$ cat src/rtl/apb_slave_mem.sv
// apb_slave_mem
//   APB completer with a small word-addressed register memory and a
//   programmable number of wait states per transfer.  Used as the
//   bus-functional target behind the AHB-to-APB bridge.
//
// Parameters
//   DEPTH       : number of 32-bit words (power of 2, 2..256)
//   WAIT_STATES : Pready-low cycles inserted in the access phase (0..15)
//   BASE_ADDR   : byte address of word 0 (DEPTH*4 aligned)
//
// Ports
//   Pclk     in   APB clock, all state changes on the rising edge
//   Presetn  in   synchronous active-low reset
//   Psel     in   slave select
//   Penable  in   access-phase strobe
//   Pwrite   in   1 = write, 0 = read
//   Paddr    in   byte address (captured in the setup cycle only)
//   Pdata    in   write data (captured in the setup cycle only)
//   Pready   out  transfer complete (combinational from state/inputs)
//   Prdata   out  read data, zero whenever not completing a good read
//   Pslverr  out  error response, only ever high together with Pready
module apb_slave_mem #(
    parameter int          DEPTH       = 16,
    parameter int          WAIT_STATES = 2,
    parameter logic [31:0] BASE_ADDR   = 32'h0000_0000
) (
    input  logic        Pclk,
    input  logic        Presetn,
    input  logic        Psel,
    input  logic        Penable,
    input  logic        Pwrite,
    input  logic [31:0] Paddr,
    input  logic [31:0] Pdata,
    output logic        Pready,
    output logic [31:0] Prdata,
    output logic        Pslverr
);

    localparam int          IDX_W = (DEPTH > 1) ? $clog2(DEPTH) : 1;
    localparam logic [3:0]  WS_LD = 4'(WAIT_STATES);

    // The wait counter is only 4 bits wide.
    if (WAIT_STATES > 15 || WAIT_STATES < 0) begin : g_bad_wait_states
        $error("apb_slave_mem: WAIT_STATES must be in 0..15");
    end

    typedef enum logic [0:0] {
        ST_IDLE   = 1'b0,
        ST_ACCESS = 1'b1
    } state_t;

    state_t             state_r;
    state_t             next_state_s;
    logic [3:0]         cnt_r;
    logic [31:0]        addr_r;
    logic               write_r;
    logic [31:0]        wdata_r;
    logic [31:0]        mem_r [DEPTH];

    logic [31:0]        offset_s;
    logic               err_s;
    logic [IDX_W-1:0]   idx_s;
    logic               do_write_s;
    logic               ready_s;
    logic               slverr_s;
    logic [31:0]        rdata_s;

    // Decode of the latched address: misaligned, below base, or past the end.
    always_comb begin
        offset_s = addr_r - BASE_ADDR;
        idx_s    = offset_s[IDX_W+1:2];
        err_s    = (offset_s[1:0] != 2'b00)
                || (addr_r < BASE_ADDR)
                || (offset_s[31:IDX_W+2] != {(30-IDX_W){1'b0}});
    end

    // Next-state and response logic; responses are zero unless completing.
    always_comb begin
        next_state_s = state_r;
        ready_s      = 1'b0;
        slverr_s     = 1'b0;
        rdata_s      = 32'h0000_0000;
        do_write_s   = 1'b0;
        case (state_r)
            ST_IDLE: begin
                if (Psel && !Penable) begin
                    next_state_s = ST_ACCESS;
                end else if (Psel && Penable) begin
                    // Access phase without a setup phase: reject immediately.
                    ready_s  = 1'b1;
                    slverr_s = 1'b1;
                end else begin
                    next_state_s = ST_IDLE;
                end
            end
            ST_ACCESS: begin
                if (!Psel) begin
                    next_state_s = ST_IDLE;
                end else if (Penable && (cnt_r == 4'd0)) begin
                    ready_s      = 1'b1;
                    next_state_s = ST_IDLE;
                    if (err_s) begin
                        slverr_s = 1'b1;
                    end else if (write_r) begin
                        do_write_s = 1'b1;
                    end else begin
                        rdata_s = mem_r[idx_s];
                    end
                end else begin
                    next_state_s = ST_ACCESS;
                end
            end
            default: begin
                next_state_s = ST_IDLE;
            end
        endcase
    end

    // State, wait counter and setup-phase capture registers.
    always_ff @(posedge Pclk) begin
        if (!Presetn) begin
            state_r <= ST_IDLE;
            cnt_r   <= 4'd0;
            addr_r  <= 32'h0000_0000;
            write_r <= 1'b0;
            wdata_r <= 32'h0000_0000;
        end else begin
            state_r <= next_state_s;
            if ((state_r == ST_IDLE) && Psel && !Penable) begin
                cnt_r   <= WS_LD;
                addr_r  <= Paddr;
                write_r <= Pwrite;
                wdata_r <= Pdata;
            end else if ((state_r == ST_ACCESS) && Psel && Penable && (cnt_r != 4'd0)) begin
                cnt_r <= cnt_r - 4'd1;
            end else begin
                cnt_r <= cnt_r;
            end
        end
    end

    // Register memory; reset wins over a write completing on the same edge.
    always_ff @(posedge Pclk) begin
        if (!Presetn) begin
            for (int i = 0; i < DEPTH; i++) begin
                mem_r[i] <= 32'h0000_0000;
            end
        end else if (do_write_s) begin
            mem_r[idx_s] <= wdata_r;
        end else begin
            mem_r[idx_s] <= mem_r[idx_s];
        end
    end

    assign Pready  = ready_s;
    assign Pslverr = slverr_s;
    assign Prdata  = rdata_s;

endmodule

$ cat config.mk
export PLATFORM = asap7
export DESIGN_NAME = apb_slave_mem
export DESIGN_NICKNAME = d
export VERILOG_FILES = /design/src/rtl/apb_slave_mem.sv
export SDC_FILE = /design/constraint.sdc
export NUM_CORES = 1
export LEC_CHECK = 0
export BUFFER_PORTS_ARGS = -buffer_cell BUFx2_ASAP7_75t_R
export CAP_MARGIN = 0
export CELL_PAD_IN_SITES_DETAIL_PLACEMENT = 0
export CELL_PAD_IN_SITES_GLOBAL_PLACEMENT = 1
export CORE_ASPECT_RATIO = 0.5
export CORE_MARGIN = 1
export CORE_UTILIZATION = 45
export CORNER = WC
export DETAILED_ROUTE_END_ITERATION = 6
export GPL_ROUTABILITY_DRIVEN = 0
export MAX_ROUTING_LAYER = M5
export PLACE_DENSITY = 0.78
export SLEW_MARGIN = 15
export SYNTH_ARGS = -nofsm -noshare
export SYNTH_HDL_FRONTEND = slang
export SYNTH_SLANG_ARGS = --single-unit
$ cat constraint.sdc
# times in ps, capacitances in fF
create_clock -name Pclk -period 745 [get_ports Pclk]
set_input_delay 74.5 -clock Pclk [delete_from_list [all_inputs] [get_ports Pclk]]
set_output_delay 74.5 -clock Pclk [all_outputs]
set_load 0.5 [all_outputs]
==> results_dict.tcl, run 1 <==
set metrics [dict create \
    status "completed" \
    cts_tree "done" \
    route.m3.wl_mm 6.07 \
    max-cap-violations 0 \
    synth_top_area_share_pct 39.6 \
    grt_pass1_wl_mm 18.5 \
    worst_setup_path_start_kind "flip-flop" \
    viasPerCell 9.63 \
    syn_area_per_cell_um2 0.122 \
    synth.area.top_cells "DFFHQNx1 (40%), AO32x1 (14%), AO21x1 (10%), OA211x2 (8.7%), NAND2x1 (6.7%)" \
    post-route-drc-count 0 \
    cellLeakagePower_uw 5.84 \
    grt_start_max_net_pins 85 \
    die_area_um2 1100 \
    cp_top_family "buffers and inverters" \
    holdWs_ps 20.9 \
    finalWirelength_mm 13.3 \
    yosysWarningCount 1 \
    grt.total_usage_pct 18.3 \
    critPathMaxStageDelay_ps 120 \
    power_density_nw_per_um2 3910 \
    setup_viol 0 \
    synth_nets 3624 \
    critPathArrivalTime_ps 667 \
    clk_latency_ps 128 \
    drive_gt1_share_pct 22.9 \
    rows 80 \
    area_growth_pct 2.75 \
    die_height_um 23.9 \
    crit_fanout 58 \
    multi_input_area_um2 199 \
    post-route-min-period_ps 742 \
    htreeDepth 1 \
    place_area_um2 419 \
    ir_drop_mv 2.53 \
    start_util_pct 45.7 \
    report.final.slew_viol_count 0 \
    hold_class "in2reg" \
    required_ps 671 \
    fmax_mhz 1350 \
    crit_type "reg2out" \
    drtPass1Iterations 4 \
    overflow 0 \
    fin_skew_ps 15.3 \
    hpwl_mm 7.33 \
    wl_m4_mm 2.39 \
    rsz0062_at_grt "true" \
    n_antenna_cell 0 \
    die_w_um 45.8 \
    fin_tns_setup_ps 0 \
    async_flop_share_pct 0 \
    grt_pass1_vias 29100 \
    ant_nets 0 \
    port_buffers 102 \
    synth_cell_types 27 \
    cp-end-kind "output pin" \
    slew_headroom_pct 8.94 \
    yosysTopAreaCell "DFFHQNx1" \
    ys.flop_type "DFFHQNx1" \
    path_buf_inv 3 \
    initialDrtViolationCount 1468 \
    nNetsFinal 3482 \
    synthCells 3555 \
    wl_per_cell_um 3.65 \
    io_pins 103 \
    regArea_um2 171 \
    m2_length_mm 4.51 \
    finalHoldViolations 0 \
    slowest_stage "DFFHQNx3" \
    crit_chain "BUFx5 > BUFx10 > OA211x2 > OA33x2 > AND3x1 > AND2x2 > BUFx2" \
    yosysSeqAreaShare_pct 39.6 \
    synth_area_um2 432 \
    finalCritPeriodShare_pct 99.5 \
    finish.instance_area_um2 444 \
    num_vias 35000 \
    ys_ff_latch 586 \
    worst_pin_slew_ps 291 \
    cts-root-buf "BUFx16f" \
    numCtsBuffers 30 \
    path_clk_slew_ps 25 \
    coreArea_um2 946 \
    cts_buffer_depth 3 \
    fillers 4682 \
    cts_sinks 586 \
]
-- cell families after synthesis --
logic type             count (synthesis)  synth area share [%]
AO/OA/AOI/OAI                       1382                  34.1
XOR/XNOR                               2                0.0742
buffers and inverters               1030                  14.5
flip-flops                           586                  39.6
AND/OR/NAND/NOR                      555                  11.9
-- registers in the layout, summed over array words and instances (netlist names), named ones only --
name and cells:
mem_r 512, wdata_r 32, state_r 1, write_r 1, addr_r 32, cnt_r 4
-- metrics by stage --
stage	setup slack [ps]	cells	util [%]	power [uW]
after global routing	-8.65	3638	46.9	1770
after CTS	2.33	3634	46.8	1730
after global placement	104	3510	44.3	1080
after floorplan	236	3555	-	1040
after detailed placement	95.2	3510	44.3	1080
final	3.39	3638	46.9	1740
-- power breakdown --
group / leakage (uW) / switching, uW / total [uW] / internal (uW)
Sequential: 1.50 / 17.8 / 791 / 771
Combinational: 3.96 / 167 / 276 / 105
Clock: 0.385 / 274 / 669 / 395
-- cells in the mapped netlist, types with 9 or more instances --
library cell	instances
DFFHQNx1	586
INVx1	560
AO21x1	513
AO32x1	512
BUFx2	361
NAND2x1	329
OA211x2	322
OR4x1	74
BUFx3	72
AND2x2	52
AND3x1	36
OA33x2	32
BUFx6f	30
AND4x1	20
NOR2x1	10
AND5x1	9
-- repair_timing --
action,4_1_cts,5_1_grt
setup endpoints to repair,4,21
gates resized for setup,11,16
hold buffers,68,0
pin swaps,0,2
gates cloned,0,0
setup buffers,0,0
endpoints found under the hold margin,69,0
-- metal layers --
metal	up-vias	share of wire [%]	GRT usage (%)
M5	0	2.2	1.82
M7	-	0	-
M1	12500	-	-
M4	306	18	5.96
M6	0	0	-
M3	3313	46	27.6
M2	18900	34	33.0
-- worst paths after layout --
check / from / to / slack [ps] / depth (start not counted)
worst min-delay path: Pdata[18] / wdata_r[18] / 21 / 3
worst min register to register: cnt_r[3] / cnt_r[3] / 113 / 2
worst max-delay path: flip-flop / Prdata[12] / 3 / 7
worst max register to register: cnt_r[1] / mem_r[6][15] / 71 / 7
-- layout by cell type, fill, tap and decap left out --
cell type	n
XNOR2x2	2
AND3x1	36
CKINVDCx5p33	2
AND2x2	52
BUFx3	27
AO21x1	513
CKINVDCx8	1
AND4x1	20
NOR2x1	10
CKINVDCx12	1
BUFx6f	22
AND5x1	9
BUFx2	230
BUFx4f	4
DFFHQNx1	582
INVx3	5
BUFx16f	3
AO32x1	512
BUFx12f	4
NAND2x1	329
OR5x1	2
AND3x4	2
OR2x2	2
INVx1	557
BUFx5	11
AND3x2	6
NOR2x2	8
BUFx10	7
OA33x2	32
DFFHQNx3	3
BUFx24	32
OR4x1	74
OAI21x1	1
OA211x2	322
AND5x2	2
OR3x1	3
AOI21x1	2
DFFHQNx2	1
INVx2	1
INVx5	5
-- worst reg2reg max path: cells and delay by family (launching register included) --
family	cells	stage delay, ps
buffers and inverters	2	180
AND/OR/NAND/NOR	3	250
flip-flops	1	114
AO/OA/AOI/OAI	2	103
-- cell type report --
type                            count  share of cell area, %
Sequential cell                   586                   38.5
Timing Repair Buffer              296                   5.69
Inverter                          560                   5.53
Multi-Input combinational cell   1939                   44.8
Clock buffer                       44                   3.67
Clock inverter                     12                  0.466
Tap cell                          201                   1.32
Power figures use the tool's default switching activity.
==> run 2: changes to the inputs <==
--- a/config.mk
+++ b/config.mk
@@ -13,6 +13,7 @@
 export CORE_MARGIN = 1
 export CORE_UTILIZATION = 45
 export CORNER = WC
+export CTS_BUF_LIST = BUFx2_ASAP7_75t_R BUFx4_ASAP7_75t_R BUFx8_ASAP7_75t_R
 export DETAILED_ROUTE_END_ITERATION = 6
 export GPL_ROUTABILITY_DRIVEN = 0
 export MAX_ROUTING_LAYER = M5
==> run 2 against run 1 <==
Compared with the run above: routed wire length rose by 0.69%; register-to-register slack improved by 5 ps; clock power shrank 10%; die area stayed put; first-iteration DRC count decreased by 4.7%; maximum frequency increased by 0.11%; clock skew is 5.3 ps lower; critical path depth shrank 1; clock-buffer cell count up 65; combinational power about the same.
==> results_dict.tcl, run 2 (synthesis results as in run 1) <==
set metrics [dict create \
    slew_headroom_pct 7.78 \
    initialDrtViolationCount 1399 \
    dpl.cell_count 3510 \
    finalCritPeriodShare_pct 99.4 \
    cts-root-buf "BUFx8" \
    r2r_slack_ps 75 \
    fillers 4764 \
    hold_start "Pdata[12]" \
    fin_ws_ps 4.18 \
    overflow 0 \
    pre_cts_ws_ps 95.2 \
    worst_setup_path_start_kind "flip-flop" \
    required_ps 671 \
    r2r-start "cnt_r[1]" \
    grt_start_max_net_pins 85 \
    rows 80 \
    final_common_cell "DFFHQNx1" \
    numCtsBuffers 69 \
    cts_tree "done" \
    post-route-drc-count 0 \
    holdWs_ps 15.6 \
    fin_tns_setup_ps 0 \
    cts_buffer_depth 3 \
    cts_sinks 586 \
    die_height_um 23.9 \
    cellLeakagePower_uw 5.80 \
    final_cell_mix "DFFHQNx1 (582), INVx1 (557), AO21x1 (513), AO32x1 (512), NAND2x1 (329)" \
    nNetsFinal 3524 \
    status "completed" \
    coreArea_um2 946 \
    drive_gt1_share_pct 24.3 \
    whs_path_depth 3 \
    start_util_pct 45.7 \
    reg2reg_to "mem_r[3][23]" \
    largest_register_ffs 512 \
    largestRegisters "mem_r x512, addr_r x32, wdata_r x32" \
    report.final.slew_viol_count 0 \
    finalWirelength_mm 13.4 \
    worst_pin_slew_ps 295 \
    ir_drop_mv 1.33 \
    fin_skew_ps 9.96 \
    hold_class "in2reg" \
    crit_fanout 69 \
    grt.total_usage_pct 18.6 \
    instances_no_fill 3701 \
    grt_pass1_wl_mm 18.7 \
    worst_r2r_path_depth 7 \
    finalHoldViolations 0 \
    power_density_nw_per_um2 3760 \
    grt_pass1_vias 29400 \
    viasPerCell 9.55 \
    setup_viol 0 \
    die_w_um 45.8 \
    clk_latency_ps 134 \
    fmax_mhz 1350 \
    wl_per_cell_um 3.61 \
    n_antenna_cell 0 \
    top_register "mem_r" \
    ant_nets 0 \
    max-cap-violations 0 \
    die_area_um2 1100 \
    port_buffers 102 \
    num_vias 35300 \
    path_clk_slew_ps 23 \
    rsz0062_at_grt "true" \
    min_to "wdata_r[12]" \
    area_growth_pct 2.74 \
    post-route-min-period_ps 741 \
    crit_type "reg2out" \
    critPathArrivalTime_ps 666 \
    htreeDepth 3 \
    cp-end-kind "output pin" \
    hpwl_mm 7.33 \
    io_pins 103 \
    drtPass1Iterations 5 \
]
## run 2: cell count changes in the layout (fill, tap and decap cells not counted), sizes merged
cell / before / now
INV: 568 / 567
BUF: 340 / 408
CKINVDC: 4 / 0
## run 2: how the worst max path moves through the flow
stage,slack [ps],cells after the start,end
floorplan,236,9,Prdata[30]
global placement,104,7,mem_r[6][21]
detailed placement,95,7,mem_r[4][22]
CTS,4,6,Prdata[5]
global route,-11,6,Prdata[5]
finish,4,6,Prdata[17]
## run 2: critical path, stage by stage (launching register included)
cell      delay [ps]
DFFHQNx3         136
BUFx6f            66
OA211x2          112
OR4x1             64
AND3x1            35
AND2x2            33
BUFx2             30
## run 2: power by group
part | switching, uW | total [uW] | internal [uW] | leakage, uW
registers | 17.9 | 791 | 772 | 1.50
clock network | 266 | 600 | 333 | 0.315
logic | 168 | 279 | 107 | 3.98
## run 2: layout make-up
type / instances / area, um2 / area share (%)
inverters: 560 / 24.6 / 5.54
well taps: 201 / 5.86 / 1.32
flip-flops and latches: 586 / 171 / 38.5
repair buffers: 299 / 26.1 / 5.89
clock buffers: 109 / 16.8 / 3.79
multi-input cells: 1939 / 199 / 44.8
clock inverters: 7 / 0.496 / 0.112
## run 2: per-layer routing
layer / track usage, % / wire, um / share of wire [%] / vias up
M1: - / - / - / 12600
M2: 34.4 / 4650 / 35 / 19100
M3: 28.0 / 6130 / 46 / 3345
M4: 5.15 / 2310 / 17 / 317
M5: 1.98 / 266 / 2.0 / 0
M6: - / 0 / 0 / 0
M7: - / 0 / 0 / -
## run 2: timing repair
item | in CTS | in global routing
setup buffers | 0 | 3
pin swaps | 0 | 2
endpoints found under the setup margin | 15 | 23
endpoints found under the hold margin | 70 | 0
hold buffers | 68 | 0
resized for setup | 23 | 21
## run 2: through the flow
step                      total power (uW)  cell area (um2)  util (%)
after floorplan                       1040              432         -
after global placement                1080              419      44.3
after detailed placement              1080              419      44.3
after CTS                             1660              442      46.7
after global routing                  1700              444      46.9
final                                 1670              444      46.9
==> run 3: changes to the inputs <==
--- a/config.mk
+++ b/config.mk
@@ -13,7 +13,7 @@
 export CORE_MARGIN = 1
 export CORE_UTILIZATION = 45
 export CORNER = WC
-export CTS_BUF_LIST = BUFx2_ASAP7_75t_R BUFx4_ASAP7_75t_R BUFx8_ASAP7_75t_R
+export CTS_BUF_LIST = BUFx8_ASAP7_75t_R
 export DETAILED_ROUTE_END_ITERATION = 6
 export GPL_ROUTABILITY_DRIVEN = 0
 export MAX_ROUTING_LAYER = M5
==> run 3 against run 2 <==
Compared with the run above: die area unchanged; critical path depth unchanged; via count barely moved; sequential share of layout area is 0.056 points higher; register-to-register slack about the same; core utilization fell by 0.068 points; non-clock buffer count unchanged; cell count did not move; setup slack got worse by 1.7 ps; power fell by 1.0%; clock skew fell by 0.59 ps; largest cell class unchanged.
==> results_dict.tcl, run 3 (synthesis results as in run 1) <==
set metrics [dict create \
    status "completed" \
    critPathArrivalTime_ps 668 \
    multi_input_area_um2 199 \
    finalHoldViolations 0 \
    finish.instance_area_um2 443 \
    num_vias 35300 \
    required_ps 671 \
    crit_chain "BUFx6f > OA211x2 > OR4x1 > AND3x1 > AND2x2 > BUFx2" \
    ir_drop_mv 1.32 \
    rows 80 \
    holdWs_ps 15.0 \
    place_area_um2 419 \
    path_clk_slew_ps 24 \
    grt_pass1_wl_mm 18.7 \
    rsz0062_at_grt "true" \
    drtPass1Iterations 5 \
    slew_headroom_pct 8.60 \
    viasPerCell 9.54 \
    fillers 4750 \
    post-route-drc-count 0 \
    top_register "mem_r" \
    grt_start_max_net_pins 85 \
    pre_cts_ws_ps 95.2 \
    die_height_um 23.9 \
    htreeDepth 3 \
    cts_tree "done" \
    worst_r2r_path_depth 7 \
    report.final.slew_viol_count 0 \
    slowest_stage "DFFHQNx3" \
    dpl.cell_count 3510 \
    post-route-min-period_ps 743 \
    wl_per_cell_um 3.62 \
    cts_buffer_depth 3 \
    die_w_um 45.8 \
    cts-root-buf "BUFx8" \
    ant_nets 0 \
    instances_no_fill 3701 \
    final_common_cell "DFFHQNx1" \
    fin_tns_setup_ps 0 \
    hpwl_mm 7.33 \
    area_growth_pct 2.60 \
    cellLeakagePower_uw 5.78 \
    cts_sinks 586 \
    fmax_mhz 1350 \
    port_buffers 102 \
    worst_pin_slew_ps 292 \
    fin_skew_ps 9.36 \
    grt.total_usage_pct 18.6 \
    io_pins 103 \
    hold_start "Pdata[12]" \
    numCtsBuffers 69 \
    overflow 0 \
    max-cap-violations 0 \
    start_util_pct 45.7 \
    fin_ws_ps 2.48 \
    setup_viol 0 \
    clk_latency_ps 133 \
    worst_setup_path_start_kind "flip-flop" \
    nNetsFinal 3524 \
    initialDrtViolationCount 1387 \
    grt_pass1_vias 29400 \
    n_antenna_cell 0 \
    power_density_nw_per_um2 3730 \
    crit_fanout 69 \
    coreArea_um2 946 \
    whs_path_depth 3 \
    finalCritPeriodShare_pct 99.7 \
    cp-end-kind "output pin" \
    largestRegisters "mem_r x512, addr_r x32, wdata_r x32" \
    critPathMaxStageDelay_ps 136 \
    largest_register_ffs 512 \
    hold_class "in2reg" \
    drive_gt1_share_pct 23.7 \
    final_cell_mix "DFFHQNx1 (582), INVx1 (579), AO21x1 (513), AO32x1 (512), NAND2x1 (329)" \
    crit_type "reg2out" \
    r2r-start "cnt_r[1]" \
    die_area_um2 1100 \
    finalWirelength_mm 13.4 \
    regArea_um2 171 \
]
-- run 3: layout make-up --
| cell class | instances | share of cell area, % |
|---|---|---|
| tap | 201 | 1.32 |
| clock inverter | 29 | 0.329 |
| multi-input combinational | 1939 | 44.9 |
| clock buffer | 87 | 3.43 |
| timing repair buffer | 299 | 5.89 |
| sequential | 586 | 38.6 |
| inverter | 560 | 5.55 |
-- run 3: final timing paths --
path / slack [ps] / to
max: 2 / Prdata[13]
min: 15 / wdata_r[12]
max reg2reg: 77 / mem_r[3][23]
min reg2reg: 113 / cnt_r[3]
-- run 3: timing repair --
item / in CTS / in global routing
endpoints found under the hold margin: 70 / 0
pin swaps: 0 / 2
hold buffers: 68 / 0
gates cloned: 0 / 0
setup endpoints to repair: 15 / 23
resized for setup: 23 / 21
setup buffers: 0 / 3
-- run 3: worst max-delay path: cells and delay by family (launching register included) --
kind                   cells  cell delay (ps)
AND/OR/NAND/NOR            3              143
AO/OA/AOI/OAI              1              108
flip-flops                 1              136
buffers and inverters      2               99
-- run 3: metrics by stage --
stage | power (uW) | util (%)
3_5_place_dp | 1080 | 44.3
6_report | 1650 | 46.9
5_1_grt | 1690 | 46.9
4_1_cts | 1640 | 46.7
3_3_place_gp | 1080 | 44.3
2_1_floorplan | 1040 | -
-- run 3: report_power, final --
group          internal (uW)  leakage, uW  switching [uW]
combinational            107         3.98             168
sequential               772         1.50            17.9
clock                    315        0.302             267
-- run 3: routing by layer --
layer  track usage [%]  wire length [um]  up-vias
M4                5.13              2290      296
M5                2.01               261        0
M7                   -                 0        -
M3                28.0              6160     3357
M2                34.4              4670    19100
M6                   -                 0        0
M1                   -                 -    12600
